**config.mk**
```make
export PLATFORM = ihp-sg13g2
export DESIGN_NAME = program_loader
export DESIGN_NICKNAME = d
export VERILOG_FILES = /design/src/rtl/program_loader_pkg.sv /design/src/rtl/program_loader_byte_fifo.sv /design/src/rtl/program_loader.sv
export SDC_FILE = /design/constraint.sdc
export NUM_CORES = 1
export LEC_CHECK = 0
export BUFFER_PORTS_ARGS = -buffer_cell sg13g2_buf_1
export CORE_UTILIZATION = 55
export DETAILED_ROUTE_END_ITERATION = 8
export PLACE_DENSITY_LB_ADDON = 0.1
export SLEW_MARGIN = 30
export SYNTH_ARGS = -nofsm -noshare
export SYNTH_HDL_FRONTEND = slang
export SYNTH_SLANG_ARGS = --single-unit
export TNS_END_PERCENT = 20
```
**constraint.sdc**
```tcl
create_clock -name clk -period 1.6 [get_ports clk]
set_input_delay 0 -clock clk [delete_from_list [all_inputs] [get_ports clk]]
set_output_delay 0 -clock clk [all_outputs]
set_load 0.03 [all_outputs]
```
**src/rtl/program_loader_pkg.sv**
```systemverilog
// program_loader_pkg: shared state encoding and default sizing for the CPU program loader.
package program_loader_pkg;
    typedef enum logic [1:0] {IDLE, WAIT_RDY, WAIT_ACK, WAIT_DONE} state_e;
    localparam logic [7:0] PROG_IDLE = 8'h00;
    localparam int DEF_PROG_BYTES = 16;
    localparam int DEF_FIFO_DEPTH = 16;
    localparam int DEF_TIMEOUT_CYCLES = 1024;
endpackage

```
**src/rtl/program_loader_byte_fifo.sv**
```systemverilog
// byte_fifo: read-ahead byte FIFO with flush; the head byte is always visible on dout_o.
module byte_fifo #(
    parameter int DEPTH = 16
) (
    input  logic                    clk,
    input  logic                    rst,
    input  logic                    push_i,
    input  logic                    pop_i,
    input  logic                    flush_i,
    input  logic [7:0]              din_i,
    output logic [7:0]              dout_o,
    output logic [$clog2(DEPTH):0]  count_o,
    output logic                    full_o,
    output logic                    empty_o
);
    localparam int AW = $clog2(DEPTH);
    logic [7:0]  mem_q [DEPTH];
    logic [AW-1:0] wr_q, rd_q;
    logic [AW:0] cnt_q;
    logic do_push, do_pop;
    assign full_o  = cnt_q == (AW+1)'(DEPTH);
    assign empty_o = cnt_q == '0;
    assign do_push = push_i & ~full_o;
    assign do_pop  = pop_i & ~empty_o;
    assign dout_o  = mem_q[rd_q];
    assign count_o = cnt_q;
    always_ff @(posedge clk)
        if (do_push) mem_q[wr_q] <= din_i;
    // Pointers wrap naturally because DEPTH is a power of two.
    always_ff @(posedge clk or posedge rst)
        if (rst) begin
            wr_q  <= '0;
            rd_q  <= '0;
            cnt_q <= '0;
        end else if (flush_i) begin
            wr_q  <= '0;
            rd_q  <= '0;
            cnt_q <= '0;
        end else begin
            if (do_push) wr_q <= wr_q + 1'b1;
            if (do_pop) rd_q <= rd_q + 1'b1;
            cnt_q <= cnt_q + (AW+1)'(do_push) - (AW+1)'(do_pop);
        end
endmodule

```
**src/rtl/program_loader.sv**
```systemverilog
// program_loader: buffers a host program image and feeds it to the CPU programming port
// one byte per ready handshake, aborting on a stalled handshake.
module program_loader
    import program_loader_pkg::*;
#(
    parameter int PROG_BYTES     = DEF_PROG_BYTES,
    parameter int FIFO_DEPTH     = DEF_FIFO_DEPTH,
    parameter int TIMEOUT_CYCLES = DEF_TIMEOUT_CYCLES
) (
    input  logic                         clk,
    input  logic                         rst,
    input  logic [7:0]                   host_data,
    input  logic                         host_valid,
    output logic                         host_ready,
    input  logic                         host_start,
    input  logic                         cpu_ready,
    input  logic                         cpu_done_load,
    output logic [7:0]                   prog_data,
    output logic                         programming,
    output logic                         busy,
    output logic                         load_ok,
    output logic                         err_short,
    output logic                         err_timeout,
    output logic [$clog2(FIFO_DEPTH):0]  fifo_count
);
    localparam int CW = $clog2(FIFO_DEPTH) + 1;
    localparam int SW = $clog2(PROG_BYTES) + 1;
    localparam int TW = $clog2(TIMEOUT_CYCLES);
    localparam logic [TW-1:0] TMO_MAX = TW'(TIMEOUT_CYCLES - 1);
    state_e        state_q;
    logic          rdy_q, programming_q, load_ok_q, err_short_q, err_timeout_q;
    logic [7:0]    prog_data_q;
    logic [SW-1:0] sent_q;
    logic [TW-1:0] tmo_q;
    logic [7:0]    fifo_dout;
    logic          fifo_full, fifo_empty;
    logic          rise, fall, tmo_hit, start_ok, done, push, pop, last, programming_d;
    logic [7:0]    prog_data_d;
    assign rise          = cpu_ready & ~rdy_q;
    assign fall          = ~cpu_ready & rdy_q;
    assign tmo_hit       = (state_q != IDLE) && (tmo_q == TMO_MAX);
    assign start_ok      = (state_q == IDLE) && host_start && (fifo_count >= CW'(PROG_BYTES));
    assign done          = (state_q == WAIT_DONE) && cpu_done_load && !tmo_hit;
    assign pop           = (state_q == WAIT_ACK) && fall && !tmo_hit && !fifo_empty;
    assign last          = sent_q == SW'(PROG_BYTES - 1);
    assign host_ready    = (state_q == IDLE) && !fifo_full;
    assign push          = host_valid && host_ready;
    // prog_data follows the next programming level so it drops to idle with the port.
    assign programming_d = start_ok | (programming_q & ~tmo_hit & ~done);
    assign prog_data_d   = programming_d ? fifo_dout : PROG_IDLE;
    assign programming   = programming_q;
    assign prog_data     = prog_data_q;
    assign busy          = state_q != IDLE;
    assign load_ok       = load_ok_q;
    assign err_short     = err_short_q;
    assign err_timeout   = err_timeout_q;
    byte_fifo #(.DEPTH(FIFO_DEPTH)) u_fifo (
        .clk     (clk),
        .rst     (rst),
        .push_i  (push),
        .pop_i   (pop),
        .flush_i (tmo_hit),
        .din_i   (host_data),
        .dout_o  (fifo_dout),
        .count_o (fifo_count),
        .full_o  (fifo_full),
        .empty_o (fifo_empty)
    );
    always_ff @(posedge clk or posedge rst)
        if (rst) begin
            state_q       <= IDLE;
            rdy_q         <= 1'b0;
            programming_q <= 1'b0;
            prog_data_q   <= PROG_IDLE;
            load_ok_q     <= 1'b0;
            err_short_q   <= 1'b0;
            err_timeout_q <= 1'b0;
            sent_q        <= '0;
            tmo_q         <= '0;
        end else begin
            rdy_q         <= cpu_ready;
            programming_q <= programming_d;
            prog_data_q   <= prog_data_d;
            load_ok_q     <= done;
            tmo_q         <= (state_q == IDLE) ? '0 : tmo_q + 1'b1;
            if (tmo_hit) begin
                state_q       <= IDLE;
                err_timeout_q <= 1'b1;
            end else begin
                case (state_q)
                    IDLE:
                        if (start_ok) begin
                            state_q       <= WAIT_RDY;
                            err_short_q   <= 1'b0;
                            err_timeout_q <= 1'b0;
                            sent_q        <= '0;
                        end else if (host_start) begin
                            err_short_q <= 1'b1;
                        end
                    WAIT_RDY:
                        if (rise) begin
                            state_q <= WAIT_ACK;
                            tmo_q   <= '0;
                        end
                    WAIT_ACK:
                        if (fall) begin
                            sent_q  <= sent_q + 1'b1;
                            state_q <= last ? WAIT_DONE : WAIT_RDY;
                            tmo_q   <= '0;
                        end
                    WAIT_DONE:
                        if (cpu_done_load) state_q <= IDLE;
                    default: state_q <= IDLE;
                endcase
            end
        end
endmodule

```
* Yosys cells after proc, flatten, opt, wreduce, memory -nomap -nowiden *
Memory sizes are Yosys's and may differ from the RTL's.
Index checks and enable logic that the tools add are counted.

word-level totals
  bits in registers = 43
  bits in writable memories = 128
  input port bits = 14
  word-level logic and storage cells = 99
  memories kept = 1

memories
  memory        words  width  rd ports  clocked after memory_dff  write ports  RTL line                        RTL
  u_fifo.mem_q  16     8      1         0                         1            program_loader_byte_fifo.sv:17  logic [7:0] mem_q [DEPTH];

cells by class
  add/sub/neg operators = 6
  magnitude comparators = 1
  equality and inequality tests = 12
  muxes and demuxes = 28
  bitwise logic cells = 13
  reduce and logical (&&, ||, !) cells = 26

operators with widths
  kind                                                              count
  10-bit 2-to-1 mux                                                 4
  10-bit one-hot mux with 2 select lines                            1
  4-bit 2-to-1 mux                                                  4
  5-bit 2-to-1 mux                                                  3
  2-bit nonzero test                                                7
  2-bit 2-to-1 mux                                                  6
  3-bit != test (second input constant)                             4
  10-bit by 1-bit adder with 10-bit output (second input constant)  1
  10-bit == test (second input constant)                            1
  1-bit logical AND                                                 10
  5-bit one-hot mux with 2 select lines                             1
  4-bit by 1-bit adder with 4-bit output (second input constant)    2
  8-bit 2-to-1 mux                                                  1
  2-bit one-hot mux with 4 select lines                             1
  4-bit AND reduction                                               2
  1-bit 2-to-1 mux                                                  7
  1-bit AND                                                         6
  1-bit NOT                                                         6
  5-bit by 1-bit adder with 5-bit output                            1
  5-bit by 1-bit adder with 5-bit output (second input constant)    1
  5-bit by 4-bit == test with 1-bit output (second input constant)  1
  5-bit == test (second input constant)                             1
  5-bit >= comparator (second input constant)                       1
  5-bit zero test                                                   1
  9 further kinds                                                   13

* Depth between registers and ports, before layout *
Gate-level depths: netlist (run 1).

  word-level depth = 8
  depth in mapped cells = 8
  depth with buffers taken out = 6

* Hierarchy *
Synthesis (run 1) repeated with hierarchy kept, for this count alone.

unflattened totals
  cell total of the unflattened synthesis = 661
  area, all modules = 15512.8 um^2

by module, submodules not included
  module          instances  cells an instance  area each (um^2)
  byte_fifo       1          522                13005.4
  program_loader  1          139                2507.4

* Worst setup path after synthesis (run 1) *
No wires, ideal clock.

  path type = flip-flop to flip-flop
  start = reg u_fifo.cnt_q[1] (netlist: u_fifo.count_o[1])
  end = mem u_fifo.mem_q[7][0]
  setup time = 118 ps
  data arrival time = 1170 ps
  required time = 1482 ps
  setup slack = 312 ps
  stages on the path, launching flop included = 8
  path buffers = 2
  cell sequence = dfrbpq_1 -> nor4_1 -> and2_1 -> buf_1 -> nor4_1 -> nand2b_1 -> buf_2 -> mux2_1

between the ends
  longest elaborated chain between the ends = 7
  elaborated cells between the ends (all ways) = 8

ends and longest elaborated chain
  element                                     RTL line                        RTL
  start, declared                             program_loader_byte_fifo.sv:19  logic [AW:0] cnt_q;
  start signal, assigned                      program_loader_byte_fifo.sv:42  cnt_q <= cnt_q + (AW+1)'(do_push) - (AW+1)'(do_pop);
  5-bit == test (*)                           program_loader_byte_fifo.sv:21  assign full_o = cnt_q == (AW+1)'(DEPTH);
  1-bit zero test                             program_loader.sv:46            assign host_ready = (state_q == IDLE) && !fifo_full;
  1-bit logical AND                           program_loader.sv:46
  1-bit logical AND                           program_loader.sv:47            assign push = host_valid && host_ready;
  1-bit AND (*)                               program_loader_byte_fifo.sv:23  assign do_push = push_i & ~full_o;
  1-bit 2-to-1 mux (*)                        program_loader_byte_fifo.sv:28  if (do_push) mem_q[wr_q] <= din_i;
  1-bit 2-to-1 mux (implied by the code) (*)  program_loader_byte_fifo.sv:28
  end, declared                               program_loader_byte_fifo.sv:17

Every way passes the cells marked *; elsewhere a longest branch is shown, timed or not.

* Worst setup path after layout (run 1) *
  start = reg u_fifo.cnt_q[3] (netlist: u_fifo.count_o[3])
  end = mem u_fifo.mem_q[11][1]

Same word-level chain as after synthesis.

==> flow_summary_export.csv, run 1 <==
group,metric,value,unit
yosys,yosysTopAreaCellShare,58.0,%
sta,relSlewSlack,79.9,%
setup_path,arrival,1.71,ns
die,row_count,42,
die,n_tap_cell,0,
cells_and_area,multiInputGateArea,0.00552,mm2
placement,dpl.cell_count,764,
cells_and_area,area_delta_synth_final,20.5,%
setup_path,reg2reg_from,"u_fifo.count_o[3]",
drt,finalWirelength,24600,um
placement,portBuffers,32,
drt,route.detailed.drc,0,
sta,hold_viol,0,
sta,finalCritPeriodShare,91.4,%
placement,dp_hpwl,17600,um
clock_tree,cts_tree,"done",
sta,setup_ws,0.137,ns
cells_and_area,layout.cells.non_filler,838,
yosys,synth_top_area_cell,"dfrbpq_1",
cells_and_area,regArea,0.00838,mm2
drt,drt-pass1-iter-count,4,
flow_run,max_cap_violations,0,
power,ir_drop,15000,uV
drt,drtAntennaViolNets,0,
cells_and_area,fillers,1123,
global_route,grt_pass1_vias,5497,
yosys,yosysUniqueCellTypes,34,
power,power,15.8,mW
setup_path,cp-startpoint,"u_fifo.count_o[3]",
cells_and_area,num_antenna_cells,0,
cells_and_area,utilization,67.7,%
drt,avgRoutedWirePerCell,29.3,um
clock_tree,numClockSinks,171,
die,ios,33,
sta,fmax,0.684,GHz
power,p_leak,645,nW
sta,rsz0062_at_grt,"yes",
sta,drv_slew,0,
die,die_area,0.0388,mm2
clock_tree,ctsHtreeMaxLevel,5,
drt,dr.first_iter.drc_count,256,
clock_tree,clk_latency,0.37,ns
sta,setup_viol,0,
yosys,synthCells,600,
placement,globalplace.congestion,0.456,
drt,routed_via_density,6.17,
clock_tree,cts-buffers-inserted,49,
yosys,ys_seq_area_share,58.0,%
setup_path,worstPathMaxFanout,8,
drt,wl_metal2,13200,um
worst_hold_path,hold_start,"cpu_ready",
clock_tree,clock-root-buffer,"buf_8",
worst_hold_path,hold_class,"in -> reg",
yosys,synth.avg_cell_area,24.1,um2
drt,vias,5171,
setup_path,worstPathRequired,1.84,ns
yosys,netlist_area,0.0144,mm2
yosys,synthTopCellsByCount,"dfrbpq_1, mux2_1, buf_1",
setup_path,end_kind,"flop",
global_route,gr-usage-all-layers,8.82,%
drt,metal4_length,1180,um
die,die_x,197,um
setup_path,worst-r2r-setup-slack,0.14,ns
placement,dpl_worst_slack,0.0831,ns
yosys,synthMostInstantiatedCell,"dfrbpq_1",
die,start_util,56.2,%
global_route,grt_pass1_wl,39000,um
yosys,yosysWarningCount,1,
outcome,status,"finished, violations left",
setup_path,start_kind,"flop",
clock_tree,path_clk_slew,0.03,ns
sta,fin_skew,0.00543,ns
cells_and_area,drive_gt1_share,8.35,%
worst_hold_path,holdPathStages,2,
sta,worst_pin_slew,0.503,ns
power,power.density,906,mW/mm2
setup_path,worstSetupPathType,"reg -> reg",
drt,wl_metal3,10200,um
sta,drv_fanout,1,
sta,layout_min_cycle_time,1.46,ns
global_route,grt_max_degree,17,
setup_path,ff2ff_path_depth,6,
die,die_h,197,um
die,core_area,0.0257,mm2
cells_and_area,finalNetCount,843,
yosys,netlist_top_cells_area,"dfrbpq_1, mux2_1, mux4_1",
yosys,synth_ff_type,"dfrbpq_1",
yosys,ys_ff_latch,171,
outcome,violations,"max-fanout violations",
global_route,overflow,0,
global_route,antenna_found_initial,0,
clock_tree,clock_path_buffers,3,
-- kinds of logic after synthesis --
family / share of synthesized area [%]
AO/OA/AOI/OAI: 3.56
multiplexers: 25.0
other: 0.0503
AND/OR/NAND/NOR: 7.79
XOR/XNOR: 1.71
flip-flops: 58.0
buffers and inverters: 3.84
-- critical path: stages, from the launching register on --
cell      delay [ns]
dfrbpq_1        0.23
nor4_1          0.25
nand2_1         0.22
and4_1          0.17
nand2_1         0.04
buf_2           0.20
mux2_1          0.22
-- through the flow --
stage	setup TNS [ns]	area, um2	hold slack, ns
after floorplan	0	15400	0.0322
after global placement	0	15600	0.104
after detailed placement	0	15600	0.116
after CTS	0	17400	0.0970
after global routing	-0.0321	17400	0.0951
final	0	17400	0.122
-- sequential cells by signal, summed over array words and instances, names as in the netlist, 2 cells and up --
| name | cells |
|---|---|
| u_fifo.mem_q | 128 |
| tmo_q | 10 |
| prog_data | 8 |
| sent_q | 5 |
| u_fifo.count_o | 5 |
| u_fifo.rd_q | 4 |
| u_fifo.wr_q | 4 |
| state_q | 2 |
-- timing repair --
item	in CTS	in global routing
resized for setup	0	2
setup buffers	0	1
hold buffers	13	0
setup endpoints to repair	0	40
hold endpoints to repair	56	0
-- path summary, 6_finish.rpt --
check / endpoint
worst min register to register: sent_q[4]
worst min-delay path: rdy_q
min in group asynchronous: programming
max in group asynchronous: prog_data[5]
worst max register to register: u_fifo.mem_q[11][1]
worst max-delay path: u_fifo.mem_q[11][1]
-- report_power, final --
part / internal (mW) / switching, mW
Clock: 2.98 / 1.39
Combinational: 1.45 / 1.13
Sequential: 8.13 / 0.679
-- layout by cell type, fill, tap and decap left out, drive strengths merged, types with 11 or more instances in the layout --
cell type	Yosys	final
nor3	11	11
buf	57	144
mux2	132	132
o21ai	14	14
mux4	32	32
a22oi	17	17
dfrbpq	171	171
nor2	35	35
a21oi	15	15
nand2	27	27
tiehi	1	128
dlygate4sd3	0	13
inv	13	24
-- area by class of cell --
| cell class | count | area share, % |
|---|---|---|
| clock buffer | 49 | 8.65 |
| clock inverter | 11 | 0.344 |
| inverter | 13 | 0.407 |
| multi-input combinational | 358 | 31.7 |
| sequential | 171 | 48.2 |
| tie | 128 | 5.34 |
| timing repair buffer | 108 | 5.39 |
-- routing by layer --
layer   vias up  track usage (%)  share of wire, %
Metal2     2386             22.9                54
Metal3      133             13.2                41
Metal1     2650                -                 -
Metal4        2            0.331               4.8
Metal5        -                0             0.045
Note: power is estimated with default switching activity, not from simulation.
==> run 2, diff against run 1 <==
--- a/config.mk
+++ b/config.mk
@@ -5,9 +5,10 @@
 export SDC_FILE = /design/constraint.sdc
 export NUM_CORES = 1
 export LEC_CHECK = 0
-export BUFFER_PORTS_ARGS = -buffer_cell sg13g2_buf_1
 export CORE_UTILIZATION = 55
+export CTS_CLUSTER_SIZE = 4
 export DETAILED_ROUTE_END_ITERATION = 8
+export DONT_BUFFER_PORTS = 1
 export PLACE_DENSITY_LB_ADDON = 0.1
 export SLEW_MARGIN = 30
 export SYNTH_ARGS = -nofsm -noshare
==> constraint.sdc (replaced) <==
create_clock -name clk -period 1.55 [get_ports clk]
set_input_delay 0 -clock clk [delete_from_list [all_inputs] [get_ports clk]]
set_output_delay 0 -clock clk [all_outputs]
set_load 0.03 [all_outputs]
==> flow_summary_export.csv, run 2 (synthesized netlist as in run 1, its figures left out) <==
group,metric,value,unit
outcome,status,"finished, violations left",
outcome,violations,"max-fanout violations",
cells_and_area,largest_reg_flops,128,
global_route,overflow,0,
cells_and_area,area_delta_synth_final,19.0,%
placement,globalplace.congestion,0.451,
clock_tree,path_clk_slew,0.03,ns
setup_path,worstSetupPathType,"reg -> reg",
cells_and_area,final_cell_mix,"dfrbpq_1, mux2_1, tiehi, buf_1",
cells_and_area,finalNetCount,814,
power,ir_drop,8270,uV
setup_path,crit_chain,"nor4_1, and2_1, nor4_1, nand2_1, mux2_1",
placement,dp_hpwl,17000,um
die,ios,33,
sta,setup_viol,0,
setup_path,end_kind,"flop",
sta,layout_min_cycle_time,1.50,ns
setup_path,crit_top_cell,"nor4_1",
cells_and_area,layout.cells.non_filler,809,
clock_tree,cts-buffers-inserted,49,
power,power,16.2,mW
sta,hold_viol,0,
setup_path,worst-r2r-setup-slack,0.05,ns
sta,holdWs,0.0428,ns
placement,portBuffers,0,
die,die_h,197,um
die,n_tap_cell,0,
setup_path,start_kind,"flop",
drt,dr.first_iter.drc_count,235,
global_route,grt_pass1_vias,5327,
clock_tree,cts_tree,"done",
cells_and_area,fillers,1095,
clock_tree,cts_setup_buffers,0,
setup_path,slowest_delay,0.47,ns
placement,dpl.cell_count,720,
drt,finalWirelength,24400,um
sta,drv_slew,0,
clock_tree,numClockSinks,171,
sta,rsz0062_at_grt,"yes",
setup_path,cp_slowest_cell,"nand2_1",
sta,fin_skew,0.00601,ns
cells_and_area,top_register,"u_fifo.mem_q",
clock_tree,clock_path_buffers,3,
global_route,gr-usage-all-layers,8.54,%
sta,finalCritPeriodShare,97.0,%
setup_path,worstPathRequired,1.80,ns
drt,route.detailed.drc,0,
clock_tree,clock-root-buffer,"buf_8",
sta,drv_fanout,1,
global_route,grt_pass1_wl,37500,um
cells_and_area,mostFrequentLayoutCell,"dfrbpq_1",
sta,worst_pin_slew,0.633,ns
power,power.density,943,mW/mm2
setup_path,worstPathMaxFanout,8,
die,die_x,197,um
drt,drtAntennaViolNets,0,
drt,vias,5013,
sta,fmax,0.665,GHz
worst_hold_path,hold_class,"in -> reg",
die,row_count,42,
global_route,grt_max_degree,17,
setup_path,arrival,1.75,ns
clock_tree,clk_latency,0.37,ns
cells_and_area,drive_gt1_share,8.90,%
drt,avgRoutedWirePerCell,30.1,um
die,start_util,56.2,%
flow_run,max_cap_violations,0,
power,p_leak,666,nW
drt,drt-pass1-iter-count,4,
die,core_area,0.0257,mm2
sta,relSlewSlack,74.8,%
clock_tree,ctsHtreeMaxLevel,5,
global_route,antenna_found_initial,0,
drt,routed_via_density,6.20,
die,die_area,0.0388,mm2
cells_and_area,num_antenna_cells,0,
## run 2: cell count changes in the layout (fill, tap and decap cells not counted)
cell / before / now
nor2_1: 33 / 34
buf_2: 12 / 16
buf_1: 81 / 48
nor4_2: 2 / 1
buf_4: 2 / 1
nor4_1: 5 / 6
buf_8: 33 / 34
nor2_2: 2 / 1
## run 2: path summary, 6_finish.rpt
| path | startpoint | end | cells after the start |
|---|---|---|---|
| hold reg to reg | sent_q[4] | sent_q[4] | 2 |
| hold / removal | cpu_ready | rdy_q | 1 |
| max in group asynchronous | rst | u_fifo.wr_q[2] | 4 |
| min in group asynchronous | rst | programming | 2 |
| setup / recovery | u_fifo.count_o[2] | u_fifo.mem_q[1][4] | 5 |
| setup reg to reg | u_fifo.count_o[2] | u_fifo.mem_q[1][4] | 5 |
## run 2: area by class of cell
cell class              count  area, um2  area share [%]
inverters                  13       70.8           0.412
flip-flops and latches    171       8380            48.7
tie cells                 128        929            5.41
clock buffers              49       1500            8.75
clock inverters            11       59.9           0.348
multi-input cells         358       5500            32.0
repair buffers             79        744            4.33
## run 2: per-stage QoR
| step | cell area (um2) | setup slack (ns) | TNS [ns] | utilization, % |
|---|---|---|---|---|
| finish | 17200 | 0.0467 | 0 | 66.9 |
| floorplan | 15400 | 0.262 | 0 | - |
| global route | 17200 | -0.151 | -3.76 | 66.9 |
| CTS | 17100 | 0.0473 | 0 | 66.5 |
| detailed placement | 15300 | 0.0596 | 0 | 59.5 |
| global placement | 15300 | 0.0649 | 0 | 59.5 |
## run 2: per-layer routing
metal	routed length (um)	track usage, %	up-vias	part of all wire (%)
Metal4	582	0	0	2.4
Metal5	0	0	-	0
Metal1	-	-	2598	-
Metal2	13300	22.1	2327	55
Metal3	10400	13.1	88	43
## run 2: report_power, final
part / switching, mW / internal, mW
Combinational: 1.12 / 1.48
Clock: 1.42 / 3.08
Sequential: 0.718 / 8.39
Total: 3.26 / 13.0
## run 2: repair_timing
item                                    CTS  global route
hold buffers                             13             0
endpoints found under the setup margin    0            56
resized for setup                         0             1
hold endpoints to repair                144             0
## run 2: critical path: cells and delay by family (launching register included)
kind / cells / cell delay (ns)
multiplexers: 1 / 0.22
AND/OR/NAND/NOR: 4 / 0.98
flip-flops: 1 / 0.18
==> run 3, diff against run 2 <==
--- a/config.mk
+++ b/config.mk
@@ -13,5 +13,6 @@
 export SLEW_MARGIN = 30
 export SYNTH_ARGS = -nofsm -noshare
 export SYNTH_HDL_FRONTEND = slang
+export SYNTH_HIERARCHICAL = 1
 export SYNTH_SLANG_ARGS = --single-unit
 export TNS_END_PERCENT = 20
==> constraint.sdc (replaced) <==
create_clock -name clk -period 1.6 [get_ports clk]
set_input_delay 0 -clock clk [delete_from_list [all_inputs] [get_ports clk]]
set_output_delay 0 -clock clk [all_outputs]
set_load 0.03 [all_outputs]
==> flow_summary_export.csv, run 3 <==
group,metric,value,unit
setup_path,worstPathRequired,1.85,ns
setup_path,end_kind,"flop",
die,start_util,55.7,%
drt,routed_via_density,6.21,
cells_and_area,drive_gt1_share,13.2,%
placement,dpl.cell_count,790,
global_route,use_metal3,14.0,%
drt,dr.first_iter.drc_count,252,
cells_and_area,area_delta_synth_final,16.3,%
die,core_area,0.0279,mm2
setup_path,arrival,1.77,ns
die,ios,33,
sta,finalCritPeriodShare,95.2,%
outcome,status,"finished, violations left",
clock_tree,clock-root-buffer,"buf_8",
cells_and_area,final_cell_mix,"dfrbpq_1, tiehi, mux2_1, buf_1, buf_8",
clock_tree,clock_path_buffers,3,
sta,hold_viol,0,
yosys,synth.avg_cell_area,23.5,um2
cells_and_area,layout.cells.non_filler,884,
drt,avgRoutedWirePerCell,30.3,um
yosys,synthMostInstantiatedCell,"dfrbpq_1",
cells_and_area,mostFrequentLayoutCell,"dfrbpq_1",
cells_and_area,largest_reg_flops,128,
sta,fmax,0.657,GHz
sta,relSlewSlack,86.2,%
yosys,yosysWarningCount,4,
drt,route.detailed.drc,0,
global_route,grt_pass1_wl,41400,um
drt,drt-pass1-iter-count,4,
drt,finalWirelength,26800,um
sta,setup_viol,0,
global_route,grt_pass1_vias,5829,
die,row_count,44,
power,power.density,964,mW/mm2
yosys,synth_top_area_cell,"dfrbpq_1",
drt,vias,5489,
setup_path,worstPathMaxFanout,8,
yosys,netlist_top_cells_area,"dfrbpq_1, mux2_1, mux4_1",
sta,worst_pin_slew,0.345,ns
clock_tree,numClockSinks,171,
sta,tns,0,ns
global_route,grt_busiest_layer,"Metal2",
drt,drtAntennaViolNets,0,
power,ir_drop,10200,uV
die,die_h,203,um
clock_tree,path_clk_slew,0.02,ns
cells_and_area,top_register,"u_fifo/mem_q",
yosys,ys_ff_latch,171,
clock_tree,cts_tree,"done",
die,die_area,0.0412,mm2
global_route,metal2_usage,22.1,%
sta,drv_slew,0,
placement,dp_hpwl,18900,um
global_route,grt_max_degree,17,
cells_and_area,regArea,0.00838,mm2
cells_and_area,multiInputGateArea,0.00602,mm2
sta,drv_fanout,1,
cells_and_area,num_antenna_cells,0,
yosys,synthTopCellsByCount,"dfrbpq_1, mux2_1, nor2_1",
clock_tree,clk_latency,0.37,ns
outcome,violations,"max-fanout violations",
global_route,antenna_found_initial,0,
power,p_leak,744,nW
sta,fin_skew,0.00801,ns
global_route,overflow,0,
sta,layout_min_cycle_time,1.52,ns
clock_tree,cts-buffers-inserted,49,
flow_run,max_cap_violations,0,
cells_and_area,fillers,1294,
placement,portBuffers,0,
global_route,gr-usage-all-layers,8.87,%
placement,globalplace.congestion,0.472,
yosys,yosysTopAreaCellShare,54.0,%
setup_path,start_kind,"flop",
clock_tree,ctsHtreeMaxLevel,5,
yosys,yosysUniqueCellTypes,40,
yosys,synth_ff_type,"dfrbpq_1",
yosys,ys_seq_area_share,54.0,%
die,n_tap_cell,0,
yosys,netlist_area,0.0155,mm2
sta,holdWs,0.0558,ns
cells_and_area,finalNetCount,888,
die,die_x,203,um
yosys,synthCells,661,
worst_hold_path,hold_class,"in -> reg",
global_route,use_metal4,0.325,%
setup_path,worstSetupPathType,"reg -> reg",
run 3: cell count changes after synthesis, sizes merged, moves of 4 or more:
| cell | delta |
|---|---|
| nand4 | +5 |
| mux4 | -6 |
| nand2b | +9 |
| dlygate4sd2 | +7 |
| nand3 | +20 |
| nor3 | -4 |
| or3 | +9 |
| mux2 | +8 |
| and2 | +8 |
| a22oi | -8 |
| a21oi | +10 |
run 3: cells by family (layout without fill, tap and decap cells):
kind of cell	count (synthesis)	count (layout)	share of synthesized area, %
and+or+nand+nor	173	173	10.7
DFF	171	171	54.0
muxes	166	166	22.9
buffers and inverters	79	175	7.38
AOI/OAI and AO/OA	57	57	3.61
xor gates and xnor gates	14	14	1.31
other	1	128	0.0468
run 3: repair_timing:
| item | 4_1_cts | 5_1_grt |
|---|---|---|
| pin swaps | 0 | 5 |
| hold buffers | 13 | 0 |
| resized for setup | 3 | 18 |
| endpoints found under the setup margin | 6 | 110 |
| setup buffers | 0 | 4 |
| endpoints found under the hold margin | 156 | 0 |
run 3: final timing paths:
path | end | from | cells past startpoint | slack [ns]
max | u_fifo/mem_q[10][2] | u_fifo/count_o[3] | 8 | 0.08
min | rdy_q | cpu_ready | 1 | 0.06
max reg2reg | u_fifo/mem_q[10][2] | u_fifo/count_o[3] | 8 | 0.08
min reg2reg | sent_q[4] | sent_q[4] | 2 | 0.30
max in group asynchronous | prog_data[1] | rst | 4 | 0.81
min in group asynchronous | u_fifo/count_o[1] | rst | 2 | 0.28
run 3: area by class of cell:
cell class                 instances  area share [%]
sequential                       171            46.5
inverter                          16           0.493
multi-input combinational        410            33.4
tie                              128            5.15
timing repair buffer              98            5.81
clock inverter                    11           0.332
clock buffer                      50            8.38
run 3: stage by stage:
step | util, % | power, mW | area [um2] | worst slack [ns]
5_1_grt | 64.7 | 18.1 | 18000 | -0.00680
4_1_cts | 63.9 | 17.4 | 17800 | 0.000492
3_3_place_gp | 57.4 | 12.8 | 16000 | 0.0369
6_report | 64.7 | 17.4 | 18000 | 0.0773
2_1_floorplan | - | 12.2 | 16500 | -0.0461
3_5_place_dp | 57.4 | 12.9 | 16000 | 0.0126
run 3: worst max-delay path, stage by stage (launching register included):
cell and delay [ns]:
dfrbpq_2 0.18, or4_1 0.24, nor2_2 0.07, nor2_2 0.04
and2_1 0.10, o21ai_1 0.14, buf_2 0.19, or3_2 0.22
mux2_2 0.22
run 3: where the power goes:
group	switching [mW]	internal, mW	total [mW]
logic	1.76	2.27	4.04
clock network	1.41	2.99	4.40
registers	0.766	8.18	8.95
total	3.94	13.4	17.4
run 3: layer usage:
| metal | part of all wire [%] | wire (um) |
|---|---|---|
| Metal2 | 53 | 14200 |
| Metal3 | 44 | 11900 |
| Metal4 | 2.9 | 773 |
| Metal5 | 0 | 0 |
